`config.mk`:
```
export PLATFORM = ihp-sg13g2
export DESIGN_NAME = mem_access
export DESIGN_NICKNAME = d
export VERILOG_FILES = /design/src/rtl/mem_access.sv
export SDC_FILE = /design/constraint.sdc
export NUM_CORES = 1
export LEC_CHECK = 0
export ABC_AREA = 0
export BUFFER_PORTS_ARGS = -buffer_cell sg13g2_buf_2
export CORE_MARGIN = 25
export CORE_UTILIZATION = 45
export CTS_CLUSTER_DIAMETER = 200
export DETAILED_ROUTE_END_ITERATION = 16
export PLACE_DENSITY_LB_ADDON = 0.25
export SYNTH_ARGS = -nofsm -noshare
export SYNTH_HDL_FRONTEND = slang
export SYNTH_SLANG_ARGS = --single-unit
export TNS_END_PERCENT = 20
```
`constraint.sdc`:
```
create_clock -name clk_i -period 2.5 [get_ports clk_i]
set_input_delay 0.5 -clock clk_i [delete_from_list [all_inputs] [get_ports clk_i]]
set_output_delay 0.5 -clock clk_i [all_outputs]
set_load 0.05 [all_outputs]
```
`src/rtl/mem_access.sv`:
```
// Memory stage: drives the data bus with a req/ack handshake, aligns and extends load data,
// and registers the writeback result into the mem_wb boundary.
//
// Ports:
//   clk_i, rst_i              clock, async active-high reset
//   reg_*_i                   register-write fields from exe_mem
//   mem_we_i, mem_addr_i      store flag and byte address
//   mem_data_i, mem_op_i      store data and access code
//   dbus_*                    data bus (req/ack handshake, ack carries rdata)
//   stallreq_o                stall request while an access is outstanding
//   wb_reg_*_o                registered writeback fields (mem_wb)
//   misalign_o, bus_err_o     registered one-cycle error pulses
module mem_access #(
  parameter int DATA_WIDTH = 32,
  parameter int TIMEOUT    = 255
) (
  input  logic                  clk_i,
  input  logic                  rst_i,
  input  logic [4:0]            reg_waddr_i,
  input  logic                  reg_we_i,
  input  logic [DATA_WIDTH-1:0] reg_wdata_i,
  input  logic                  mem_we_i,
  input  logic [DATA_WIDTH-1:0] mem_addr_i,
  input  logic [DATA_WIDTH-1:0] mem_data_i,
  input  logic [3:0]            mem_op_i,
  output logic                  dbus_req_o,
  output logic                  dbus_we_o,
  output logic [DATA_WIDTH-1:0] dbus_addr_o,
  output logic [3:0]            dbus_be_o,
  output logic [DATA_WIDTH-1:0] dbus_wdata_o,
  input  logic                  dbus_ack_i,
  input  logic [DATA_WIDTH-1:0] dbus_rdata_i,
  output logic                  stallreq_o,
  output logic [4:0]            wb_reg_waddr_o,
  output logic                  wb_reg_we_o,
  output logic [DATA_WIDTH-1:0] wb_reg_wdata_o,
  output logic                  misalign_o,
  output logic                  bus_err_o
);

  localparam logic [3:0] OP_LB  = 4'd1;
  localparam logic [3:0] OP_LH  = 4'd2;
  localparam logic [3:0] OP_LW  = 4'd3;
  localparam logic [3:0] OP_LBU = 4'd4;
  localparam logic [3:0] OP_LHU = 4'd5;
  localparam logic [3:0] OP_SB  = 4'd6;
  localparam logic [3:0] OP_SH  = 4'd7;
  localparam logic [3:0] OP_SW  = 4'd8;

  localparam logic [7:0] TMO = 8'(TIMEOUT);

  typedef enum logic {
    IDLE,
    WAIT
  } state_t;

  state_t state;
  logic [7:0] cnt;

  logic is_load;
  logic is_store;
  logic sz_b;
  logic sz_h;
  logic sz_w;
  logic sext;
  logic [1:0] ofs;
  logic aligned;
  logic acc_ok;
  logic misal;
  logic busy;
  logic req;
  logic done;
  logic tmo;
  logic stall;
  logic [3:0] be;
  logic [DATA_WIDTH-1:0] wd;
  logic [DATA_WIDTH-1:0] lane;
  logic [DATA_WIDTH-1:0] ld_data;

  assign ofs = mem_addr_i[1:0];

  // Access-code decode; codes 9..15 fall to the default and act as NOP.
  always_comb begin
    is_load  = 1'b0;
    is_store = 1'b0;
    sz_b     = 1'b0;
    sz_h     = 1'b0;
    sz_w     = 1'b0;
    sext     = 1'b0;
    unique case (1'b1)
      (mem_op_i == OP_LB): begin
        is_load = 1'b1;
        sz_b    = 1'b1;
        sext    = 1'b1;
      end
      (mem_op_i == OP_LH): begin
        is_load = 1'b1;
        sz_h    = 1'b1;
        sext    = 1'b1;
      end
      (mem_op_i == OP_LW): begin
        is_load = 1'b1;
        sz_w    = 1'b1;
      end
      (mem_op_i == OP_LBU): begin
        is_load = 1'b1;
        sz_b    = 1'b1;
      end
      (mem_op_i == OP_LHU): begin
        is_load = 1'b1;
        sz_h    = 1'b1;
      end
      (mem_op_i == OP_SB): begin
        is_store = 1'b1;
        sz_b     = 1'b1;
      end
      (mem_op_i == OP_SH): begin
        is_store = 1'b1;
        sz_h     = 1'b1;
      end
      (mem_op_i == OP_SW): begin
        is_store = 1'b1;
        sz_w     = 1'b1;
      end
      default: ;
    endcase
  end

  // Byte enables and lane-replicated store data.
  always_comb begin
    be = 4'b0000;
    wd = '0;
    unique case (1'b1)
      sz_b: begin
        be = 4'b0001 << ofs;
        wd = {4{mem_data_i[7:0]}};
      end
      sz_h: begin
        be = 4'b0011 << ofs;
        wd = {2{mem_data_i[15:0]}};
      end
      sz_w: begin
        be = 4'b1111;
        wd = mem_data_i;
      end
      default: ;
    endcase
  end

  assign aligned = sz_h ? ~ofs[0] :
                   sz_w ? (ofs == 2'b00) : 1'b1;

  assign acc_ok = (is_load | is_store) & aligned;
  assign misal  = (is_load | is_store) & ~aligned;
  assign busy   = (state == WAIT);

  // Request is combinational so a zero-wait slave can ack in the same cycle.
  assign req  = ~rst_i & (busy | acc_ok);
  assign done = req & dbus_ack_i;
  assign tmo  = busy & ~dbus_ack_i & (cnt == TMO);

  // The timeout cycle releases the pipeline so the aborted op can retire.
  assign stall = req & ~dbus_ack_i & ~tmo;

  assign dbus_req_o   = req;
  assign dbus_we_o    = req & is_store;
  assign dbus_addr_o  = req ? {mem_addr_i[DATA_WIDTH-1:2], 2'b00} : '0;
  assign dbus_be_o    = req ? be : 4'b0000;
  assign dbus_wdata_o = (req & is_store) ? wd : '0;
  assign stallreq_o   = stall;

  // Load lane extraction and extension.
  assign lane = dbus_rdata_i >> {ofs, 3'b000};

  always_comb begin
    ld_data = lane;
    unique case (1'b1)
      sz_b: ld_data = {{(DATA_WIDTH-8){sext & lane[7]}}, lane[7:0]};
      sz_h: ld_data = {{(DATA_WIDTH-16){sext & lane[15]}}, lane[15:0]};
      default: ;
    endcase
  end

  always_ff @(posedge clk_i or posedge rst_i) begin
    if (rst_i) begin
      state          <= IDLE;
      cnt            <= 8'd0;
      wb_reg_waddr_o <= 5'd0;
      wb_reg_we_o    <= 1'b0;
      wb_reg_wdata_o <= '0;
      misalign_o     <= 1'b0;
      bus_err_o      <= 1'b0;
    end else begin
      unique case (state)
        IDLE: begin
          if (acc_ok && !dbus_ack_i) begin
            state <= WAIT;
            cnt   <= 8'd1;
          end
        end
        WAIT: begin
          if (dbus_ack_i || tmo) begin
            state <= IDLE;
            cnt   <= 8'd0;
          end else begin
            cnt <= cnt + 8'd1;
          end
        end
        default: state <= IDLE;
      endcase

      if (stall) begin
        // Bubble: address and data hold, only the qualifiers clear.
        wb_reg_we_o <= 1'b0;
        misalign_o  <= 1'b0;
        bus_err_o   <= 1'b0;
      end else begin
        wb_reg_waddr_o <= reg_waddr_i;
        wb_reg_we_o    <= reg_we_i;
        wb_reg_wdata_o <= reg_wdata_i;
        misalign_o     <= 1'b0;
        bus_err_o      <= 1'b0;
        if (tmo) begin
          wb_reg_we_o <= 1'b0;
          bus_err_o   <= 1'b1;
        end else if (misal) begin
          wb_reg_we_o <= 1'b0;
          misalign_o  <= 1'b1;
        end else if (done && is_load) begin
          wb_reg_wdata_o <= ld_data;
        end else if (done && is_store) begin
          wb_reg_we_o <= 1'b0;
        end
      end
    end
  end

  // Direction comes from mem_op_i; the separate store flag is redundant.
  logic unused;
  assign unused = mem_we_i;

endmodule

```
==> results of run 1 <==
==> layout make-up <==
| cell class | instances | area [um2] | share of cell area |
|---|---|---|---|
| sequential | 49 | 2400 | 0.260 |
| inverter | 31 | 176 | 0.0190 |
| tie | 2 | 14.5 | 0.00157 |
| multi-input combinational | 344 | 3770 | 0.408 |
| clock buffer | 9 | 131 | 0.0141 |
| clock inverter | 7 | 38.1 | 0.00412 |
| timing repair buffer | 310 | 2720 | 0.294 |
==> registers in the layout, indices dropped and copies added (netlist names) <==
signal	flops
wb_reg_waddr_o	5
busy	1
wb_reg_wdata_o	32
bus_err_o	1
wb_reg_we_o	1
misalign_o	1
cnt	8
==> metrics by stage <==
step                      instance area [um2]  worst slack [ns]  instances  total power (uW)
after floorplan                          6990             0.315        470              1600
after global placement                   9080             0.175        736              1790
after detailed placement                 9080             0.107        736              1800
after CTS                                9240             0.107        752              2130
after global routing                     9250          -0.00207        752              2200
final                                    9250             0.122        752              2120
==> cell usage after synthesis, drive strengths merged <==
cell type	count
dfrbpq	49
buf	44
nand2	41
and2	39
mux2	38
a22oi	33
inv	31
nor2	29
a21oi	28
a21o	27
a221oi	25
o21ai	22
nor2b	18
or2	10
nor3	8
nand3	7
and3	5
nand2b	4
and4	3
nand3b	2
nor4	2
mux4	1
tielo	1
xnor2	1
xor2	1
==> logic make-up (layout without fill, tap and decap cells) <==
group           count (synthesis)  after routing  share of synthesized area
xor+xnor                        2              2                    0.00416
other cells                     1              2                    0.00104
simple gates                  168            168                      0.213
flops                          49             49                      0.344
buf+inv                        75            357                      0.115
mux                            39             39                      0.104
compound gates                135            135                      0.218
==> layer usage <==
layer	wire length (um)	GRT usage
Metal3	12500	0.183
Metal5	0	0
Metal2	10000	0.209
Metal4	659	0.00174
==> power by group <==
group | internal, uW | total (uW) | switching, uW
Clock | 141 | 325 | 184
Combinational | 237 | 628 | 391
Sequential | 1130 | 1160 | 30.0
==> worst register-to-register path: stages (launching register included) <==
cell      delay [ns]
dfrbpq_1        0.24
and4_1          0.16
and3_2          0.14
and3_2          0.11
nor4_2          0.23
buf_4           0.21
buf_1           0.14
buf_1           0.16
a221oi_1        0.07
a21o_1          0.13
==> path summary, 6_finish.rpt <==
kind	start	end	slack [ns]	cells after the start
setup / recovery	mem_op_i[3]	dbus_addr_o[22]	0.12	10
hold / removal	wb_reg_wdata_o[29]	wb_reg_wdata_o[29]	0.31	1
setup reg to reg	cnt[0]	wb_reg_wdata_o[19]	0.81	9
hold reg to reg	wb_reg_wdata_o[29]	wb_reg_wdata_o[29]	0.31	1
max in group asynchronous	rst_i	wb_reg_wdata_o[29]	1.26	4
min in group asynchronous	rst_i	cnt[0]	0.72	2
==> what timing repair did <==
item / in CTS / in global routing
gates resized for setup: 0 / 1
endpoints found under the setup margin: 0 / 15
hold endpoints to repair: 0 / 0
==> flow_metrics.py, run 1 <==
metrics = {
    "cells_and_area": {
        "antenna_cells": 0,
        "postLayoutCoreUtil": 0.617,
        "area_delta_synth_final_pct": 32.4,
        "final_cell_mix": "buf_2 (253), buf_1 (56), dfrbpq_1 (49)",
        "fill_cells": 825,
        "layout_commonest_cell": "buf_2",
        "drive_gt1_frac": 0.367,
        "final_nets": 889,
    },
    "place": {
        "port_buffers": 249,
        "dp_hpwl_mm": 20.2,
        "gp_routability_congestion": 0.647,
    },
    "sta": {
        "setup_viol": 0,
        "drv_fanout": 0,
        "maxSlewHeadroom": 0.856,
        "finalMaxSlewViolations": 0,
        "tns_ns": 0,
        "fmax_ghz": 0.421,
        "period_share": 0.951,
        "finalHoldViolations": 0,
        "rsz0062_at_grt": "true",
        "finalClockSkew_ns": 0.00989,
        "fin_crit_ns": 2.38,
        "timing.hold.ws_ns": 0.311,
        "worst_pin_slew_ns": 0.362,
    },
    "route": {
        "drc": 0,
        "routed_wl_mm": 23.2,
        "ant_nets": 0,
        "first_pass_iters": 4,
        "viasPerCell": 5.87,
        "dr.first_iter.drc_count": 399,
        "dr_total_vias": 4412,
        "wire_per_inst_um": 30.9,
    },
    "clocking": {
        "cts_buffer_depth": 2,
        "cts_htree_levels": 3,
        "post-cts-setup-buffer-count": 0,
        "path_clk_slew_ns": 0.04,
        "cts_tree": "done",
        "clock_latency_ns": 0.24,
        "numCtsBuffers": 9,
        "cts_root_buf": "buf_4",
        "cts_sinks": 49,
        "cts-hold-fix-buffers": 0,
    },
    "critical_path": {
        "cp_common_cell": "buf_2",
        "cpPeakStageDelay_ns": 0.17,
        "crit_buf_inv": 5,
        "crit_slowest_cell": "nor2b_1",
        "cp_max_fo": 7,
        "cp_top_family": "simple AND/OR/NAND/NOR gates",
        "worst-setup-path-type": "in2out",
        "required_ns": 2.00,
        "cp.arrival_ns": 1.88,
        "crit_chain": "buf_2 -> nor2b_1 -> nand3_1 -> and4_1 -> nor2_2 -> buf_2 -> buf_1 -> buf_1 -> and2_1 -> buf_2",
        "crit_path_start_kind": "input port",
        "end_kind": "output pin",
    },
    "pwr": {
        "p_leak_uw": 0.412,
        "peakVddDrop_uv": 5450,
        "p_per_area_mw_per_mm2": 229,
    },
    "die": {
        "pin_count": 253,
        "rows": 32,
        "die_area_mm2": 0.0305,
        "start_util": 0.466,
        "die_y_um": 175,
        "n_tap_cell": 0,
        "die_w_um": 175,
        "coreArea_mm2": 0.0150,
    },
    "outcome": {
        "outcome": "finished clean",
    },
    "synthesis": {
        "syn_inst": 469,
        "yosys_warnings": 1,
        "yosysSeqAreaShare": 0.344,
        "synth.distinct_cells": 36,
        "netlist_area_mm2": 0.00698,
        "avgSynthCellArea_um2": 14.9,
        "synth_top_area_cell": "dfrbpq_1",
        "synth.area.top_cells": "dfrbpq_1 (34%), mux2_1 (9.9%), a221oi_1 (5.2%), a22oi_1 (5.1%), and2_1 (5.1%)",
        "netlist.area_leader.share": 0.344,
        "synth_seq_cells": 49,
    },
    "grt": {
        "grt_max_degree": 9,
        "grt.overflow.total": 0,
        "antenna_found_initial": 0,
        "grt_first_pass_wirelength_mm": 33.2,
        "grt_pass1_vias": 4503,
        "track_usage": 0.0979,
    },
    "job": {
        "max_cap_viol_count": 0,
    },
    "hold_path": {
        "hold_path_class": "reg2reg",
    },
}
Note: power is estimated with default switching activity, not from simulation.
==> inputs of run 2 (changes only) <==
--- a/config.mk
+++ b/config.mk
@@ -8,7 +8,7 @@
 export ABC_AREA = 0
 export BUFFER_PORTS_ARGS = -buffer_cell sg13g2_buf_2
 export CORE_MARGIN = 25
-export CORE_UTILIZATION = 45
+export CORE_UTILIZATION = 40
 export CTS_CLUSTER_DIAMETER = 200
 export DETAILED_ROUTE_END_ITERATION = 16
 export PLACE_DENSITY_LB_ADDON = 0.25
==> run 2 against run 1 <==
Net effect:
- final cell count grew 0.27%
- clock power grew 2%
- maximum frequency grew 1.7%
- global-route usage shrank 0.50 points
- critical endpoint is now dbus_wdata_o[26]
- via count is essentially flat
- largest cell class unchanged
==> flow_metrics.py, run 2 (same netlist as run 1, synthesis figures left out) <==
metrics = {
    "route": {
        "dr.first_iter.drc_count": 265,
        "dr_total_vias": 4416,
        "first_pass_iters": 4,
        "routed_wl_mm": 23.9,
        "ant_nets": 0,
        "wire_per_inst_um": 31.6,
        "viasPerCell": 5.86,
        "drc": 0,
    },
    "clocking": {
        "cts_tree": "done",
        "cts_buffer_depth": 2,
        "path_clk_slew_ns": 0.05,
        "cts_root_buf": "buf_4",
        "cts_htree_levels": 3,
        "numCtsBuffers": 9,
        "clock_latency_ns": 0.24,
        "cts_sinks": 49,
    },
    "grt": {
        "antenna_found_initial": 0,
        "grt_first_pass_wirelength_mm": 33.8,
        "track_usage": 0.0929,
        "grt.overflow.total": 0,
        "grt_pass1_vias": 4561,
        "grt_max_degree": 9,
    },
    "die": {
        "n_tap_cell": 0,
        "coreArea_mm2": 0.0169,
        "start_util": 0.413,
        "pin_count": 253,
        "die_w_um": 182,
        "rows": 34,
        "die_y_um": 182,
        "die_area_mm2": 0.0332,
    },
    "place": {
        "placed_cell_area_mm2": 0.00909,
        "port_buffers": 249,
        "dp_hpwl_mm": 20.7,
        "gp_routability_congestion": 0.641,
    },
    "cells_and_area": {
        "area_delta_synth_final_pct": 33.0,
        "layout_commonest_cell": "buf_2",
        "final_cell_mix": "buf_2 (257), buf_1 (54), dfrbpq_1 (49)",
        "antenna_cells": 0,
        "design_area_mm2": 0.00928,
        "final_nets": 891,
        "top_regs": "wb_reg_wdata_o (32), cnt (8), wb_reg_waddr_o (5)",
        "drive_gt1_frac": 0.373,
        "regMostFlops": "wb_reg_wdata_o",
        "largest_reg_flops": 32,
    },
    "critical_path": {
        "crit_buf_inv": 5,
        "cp_top_family": "buffers and inverters",
        "timing.critical_path.from": "mem_op_i[2]",
        "crit_slowest_cell": "nor2_1",
        "crit_path_start_kind": "input port",
        "r2r_start": "cnt[0]",
        "cp.arrival_ns": 1.84,
        "cp_max_fo": 8,
        "required_ns": 2.00,
        "end_kind": "output pin",
        "crit_chain": "buf_2 -> buf_1 -> inv_1 -> mux2_1 -> nor2_1 -> buf_1 -> a22oi_1 -> a21oi_1 -> buf_2",
        "cpPeakStageDelay_ns": 0.25,
        "worst-setup-path-type": "in2out",
    },
    "pwr": {
        "swShare": 0.289,
        "netSwitchingPower_uw": 614,
        "p_per_area_mw_per_mm2": 229,
        "pwr-share-comb": 0.297,
        "p_leak_uw": 0.524,
        "peakVddDrop_uv": 2410,
        "total_power_uw": 2130,
        "p_int_uw": 1510,
        "pwr-share-seq": 0.547,
        "p_clk_frac": 0.156,
    },
    "sta": {
        "tns_ns": 0,
        "finalClockSkew_ns": 0.00830,
        "finalHoldViolations": 0,
        "fmax_ghz": 0.428,
        "maxSlewHeadroom": 0.838,
        "finalMaxSlewViolations": 0,
        "fin_crit_ns": 2.34,
        "period_share": 0.935,
        "drv_fanout": 0,
        "worst_pin_slew_ns": 0.405,
        "setup_viol": 0,
        "rsz0062_at_grt": "false",
    },
    "hold_path": {
        "worst_hold_startpoint": "wb_reg_wdata_o[18]",
        "hold_path_class": "reg2reg",
    },
    "job": {
        "max_cap_viol_count": 0,
    },
    "outcome": {
        "outcome": "finished clean",
    },
}
==> run 2: cell count changes in the layout (fill, tap and decap cells not counted), sizes merged <==
cell,previous run,this run
buf,319,321
==> run 2: final timing paths <==
path	to	slack, ns	cells past startpoint
min in group asynchronous	bus_err_o	0.66	2
max in group asynchronous	wb_reg_wdata_o[30]	1.24	4
worst min register to register	wb_reg_wdata_o[18]	0.31	1
worst max register to register	wb_reg_wdata_o[8]	0.74	10
worst max-delay path	dbus_wdata_o[26]	0.16	9
worst min-delay path	wb_reg_wdata_o[18]	0.31	1
==> run 2: through the flow <==
step,hold WS (ns),cells,setup WS [ns],utilization
final,0.312,754,0.162,0.549
after global routing,0.324,754,0.0585,0.549
after CTS,0.314,752,0.0344,0.548
after detailed placement,0.301,736,0.0298,0.538
after global placement,0.285,736,0.139,0.538
after floorplan,0.270,470,0.315,-
==> run 2: worst reg2reg max path, stage by stage (launching register included) <==
cell	delay [ns]
dfrbpq_1	0.27
and4_1	0.24
and3_2	0.19
and3_2	0.16
nor4_2	0.06
buf_1	0.11
buf_1	0.12
buf_1	0.13
buf_1	0.15
a221oi_1	0.11
a21o_1	0.10
==> run 2: power groups by stage <==
stage	Clock (uW)	Sequential [uW]	Combinational, uW
floorplan	0	1280	319
global placement	0	1170	620
finish	331	1170	632
global route	371	1170	675
detailed placement	0	1180	627
CTS	341	1160	630
==> run 2: metal layers <==
layer   vias up  GRT usage  routed length [um]
Metal1     2243          -                   -
Metal2     2048      0.200               10500
Metal3      125      0.172               12700
Metal4        0    0.00174                 640
Metal5        -          0                   0
==> run 2: area by class of cell <==
class / instances / area, um2
Fill cell: 1007 / 7620
Multi-Input combinational cell: 344 / 3780
Timing Repair Buffer: 312 / 2750
Inverter: 31 / 176
Clock inverter: 7 / 38.1
Clock buffer: 9 / 131
Tie cell: 2 / 14.5
Sequential cell: 49 / 2400
==> run 2: repair_timing <==
action,in CTS,in global routing
setup endpoints to repair,0,22
hold buffers,0,0
setup buffers,0,2
resized for setup,0,3
==> inputs of run 3 (changes only) <==
--- a/config.mk
+++ b/config.mk
@@ -8,7 +8,7 @@
 export ABC_AREA = 0
 export BUFFER_PORTS_ARGS = -buffer_cell sg13g2_buf_2
 export CORE_MARGIN = 25
-export CORE_UTILIZATION = 40
+export CORE_UTILIZATION = 30
 export CTS_CLUSTER_DIAMETER = 200
 export DETAILED_ROUTE_END_ITERATION = 16
 export PLACE_DENSITY_LB_ADDON = 0.25
==> run 3 against run 2 <==
Net effect:
- non-clock buffer count down 2
- flip-flop and latch count unchanged
- global-route usage down 1.6 points
- final cell count down 0.27%
- critical path depth up 1
- register-to-register slack about the same
- critical endpoint is now dbus_be_o[3]
- clock skew down 0.0039 ns
- critical path type unchanged
==> flow_metrics.py, run 3 (same netlist as run 1, synthesis figures left out) <==
metrics = {
    "critical_path": {
        "reg2regPathDepth": 9,
        "required_ns": 2.00,
        "cp_top_family": "buffers and inverters",
        "cp_max_fo": 8,
        "crit_buf_inv": 5,
        "cpPeakStageDelay_ns": 0.17,
        "crit_chain": "buf_2 -> nor2b_1 -> nand3_1 -> and4_2 -> nor2_2 -> buf_2 -> buf_1 -> buf_1 -> nor2b_1 -> buf_2",
        "cp.arrival_ns": 1.81,
        "cp_common_cell": "buf_2",
        "r2r_start": "cnt[0]",
        "path_depth": 10,
        "crit_path_start_kind": "input port",
        "worst-setup-path-type": "in2out",
        "timing.critical_path.from": "mem_op_i[3]",
        "end_kind": "output pin",
        "crit_slowest_cell": "buf_2",
    },
    "pwr": {
        "netSwitchingPower_uw": 647,
        "p_per_area_mw_per_mm2": 246,
        "pwr-share-seq": 0.509,
        "swShare": 0.282,
        "p_leak_uw": 0.864,
        "p_clk_frac": 0.215,
        "peakVddDrop_uv": 3230,
        "pwr-share-comb": 0.276,
        "p_int_uw": 1650,
    },
    "grt": {
        "grt.overflow.total": 0,
        "track_usage": 0.0767,
        "antenna_found_initial": 0,
        "grt_max_degree": 9,
        "grt_first_pass_wirelength_mm": 35.2,
        "grt_pass1_vias": 4631,
    },
    "sta": {
        "worst_pin_slew_ns": 0.395,
        "finalMaxSlewViolations": 0,
        "period_share": 0.923,
        "tns_ns": 0,
        "drv_fanout": 0,
        "rsz0062_at_grt": "false",
        "maxSlewHeadroom": 0.842,
        "setup_viol": 0,
        "fin_crit_ns": 2.31,
        "finalHoldViolations": 0,
        "finalClockSkew_ns": 0.00437,
        "fmax_ghz": 0.433,
    },
    "clocking": {
        "cts_tree": "done",
        "clock_latency_ns": 0.17,
        "cts-hold-fix-buffers": 0,
        "cts_buffer_depth": 2,
        "numCtsBuffers": 9,
        "cts_htree_levels": 3,
        "path_clk_slew_ns": 0.03,
        "cts_root_buf": "buf_8",
        "cts_sinks": 49,
    },
    "die": {
        "die_area_mm2": 0.0410,
        "coreArea_mm2": 0.0224,
        "n_tap_cell": 0,
        "rows": 39,
        "die_y_um": 203,
        "die_w_um": 203,
        "pin_count": 253,
        "start_util": 0.312,
    },
    "route": {
        "wire_per_inst_um": 32.8,
        "drc": 0,
        "wl_metal2_mm": 10.3,
        "ant_nets": 0,
        "first_pass_iters": 4,
        "dr.first_iter.drc_count": 154,
        "viasPerCell": 5.68,
        "wl_metal3_mm": 14.1,
        "wl_metal4_um": 274,
        "dr_total_vias": 4274,
        "routed_wl_mm": 24.6,
    },
    "cells_and_area": {
        "largest_reg_flops": 32,
        "multiInputGateArea_mm2": 0.00378,
        "layout_commonest_cell": "buf_2",
        "final_cell_mix": "buf_2 (255), buf_1 (54), dfrbpq_1 (49)",
        "fill_cells": 1448,
        "regMostFlops": "wb_reg_wdata_o",
        "drive_gt1_frac": 0.372,
        "top_regs": "wb_reg_wdata_o (32), cnt (8), wb_reg_waddr_o (5)",
        "final_nets": 889,
        "regArea_mm2": 0.00240,
        "antenna_cells": 0,
        "area_delta_synth_final_pct": 33.8,
        "postLayoutCoreUtil": 0.418,
    },
    "hold_path": {
        "hold_path_class": "reg2reg",
        "worst_hold_startpoint": "cnt[6]",
        "holdPathStages": 1,
    },
    "outcome": {
        "outcome": "finished clean",
    },
    "place": {
        "dp_hpwl_mm": 21.3,
        "port_buffers": 249,
        "gp_routability_congestion": 0.656,
    },
    "job": {
        "max_cap_viol_count": 0,
    },
}
run 3: cell count changes in the layout (fill, tap and decap cells not counted), sizes merged:
| cell | before | now |
|---|---|---|
| buf | 321 | 319 |
run 3: final timing paths:
kind / slack, ns / end
max reg2reg: 0.74 / wb_reg_wdata_o[17]
max in group asynchronous: 1.30 / wb_reg_wdata_o[11]
min reg2reg: 0.30 / cnt[6]
max: 0.19 / dbus_be_o[3]
min: 0.30 / cnt[6]
min in group asynchronous: 0.74 / wb_reg_wdata_o[23]
run 3: per-layer routing:
metal,track usage,part of all wire,vias to the layer above
Metal4,0,0.011,0
Metal1,-,-,2240
Metal5,0,0,-
Metal3,0.154,0.57,53
Metal2,0.151,0.42,1981
run 3: area by class of cell:
type | instances | share of cell area
clock buffer | 9 | 0.0227
clock inverter | 7 | 0.00408
inverter | 31 | 0.0188
multi-input combinational | 344 | 0.405
sequential | 49 | 0.257
tie | 2 | 0.00155
timing repair buffer | 310 | 0.291
run 3: metrics by stage:
stage	setup slack [ns]	power, uW	hold WS, ns	instances	instance area (um2)
after floorplan	0.315	1600	0.270	470	6990
after global routing	0.0166	2380	0.318	752	9340
final	0.193	2300	0.302	752	9340
after detailed placement	0.124	1810	0.290	736	9080
after CTS	0.122	2310	0.302	752	9330
after global placement	0.154	1800	0.287	736	9080
run 3: what timing repair did:
action	in CTS	in global routing
gates resized for setup	0	3
setup buffers	0	0
endpoints found under the setup margin	0	22
run 3: power by group through the flow:
| stage | sequential (uW) | combinational [uW] | clock [uW] |
|---|---|---|---|
| 6_report | 1170 | 634 | 495 |
| 5_1_grt | 1170 | 678 | 533 |
| 4_1_cts | 1170 | 635 | 506 |
| 3_5_place_dp | 1180 | 633 | 0 |
| 3_3_place_gp | 1180 | 627 | 0 |
| 2_1_floorplan | 1280 | 319 | 0 |
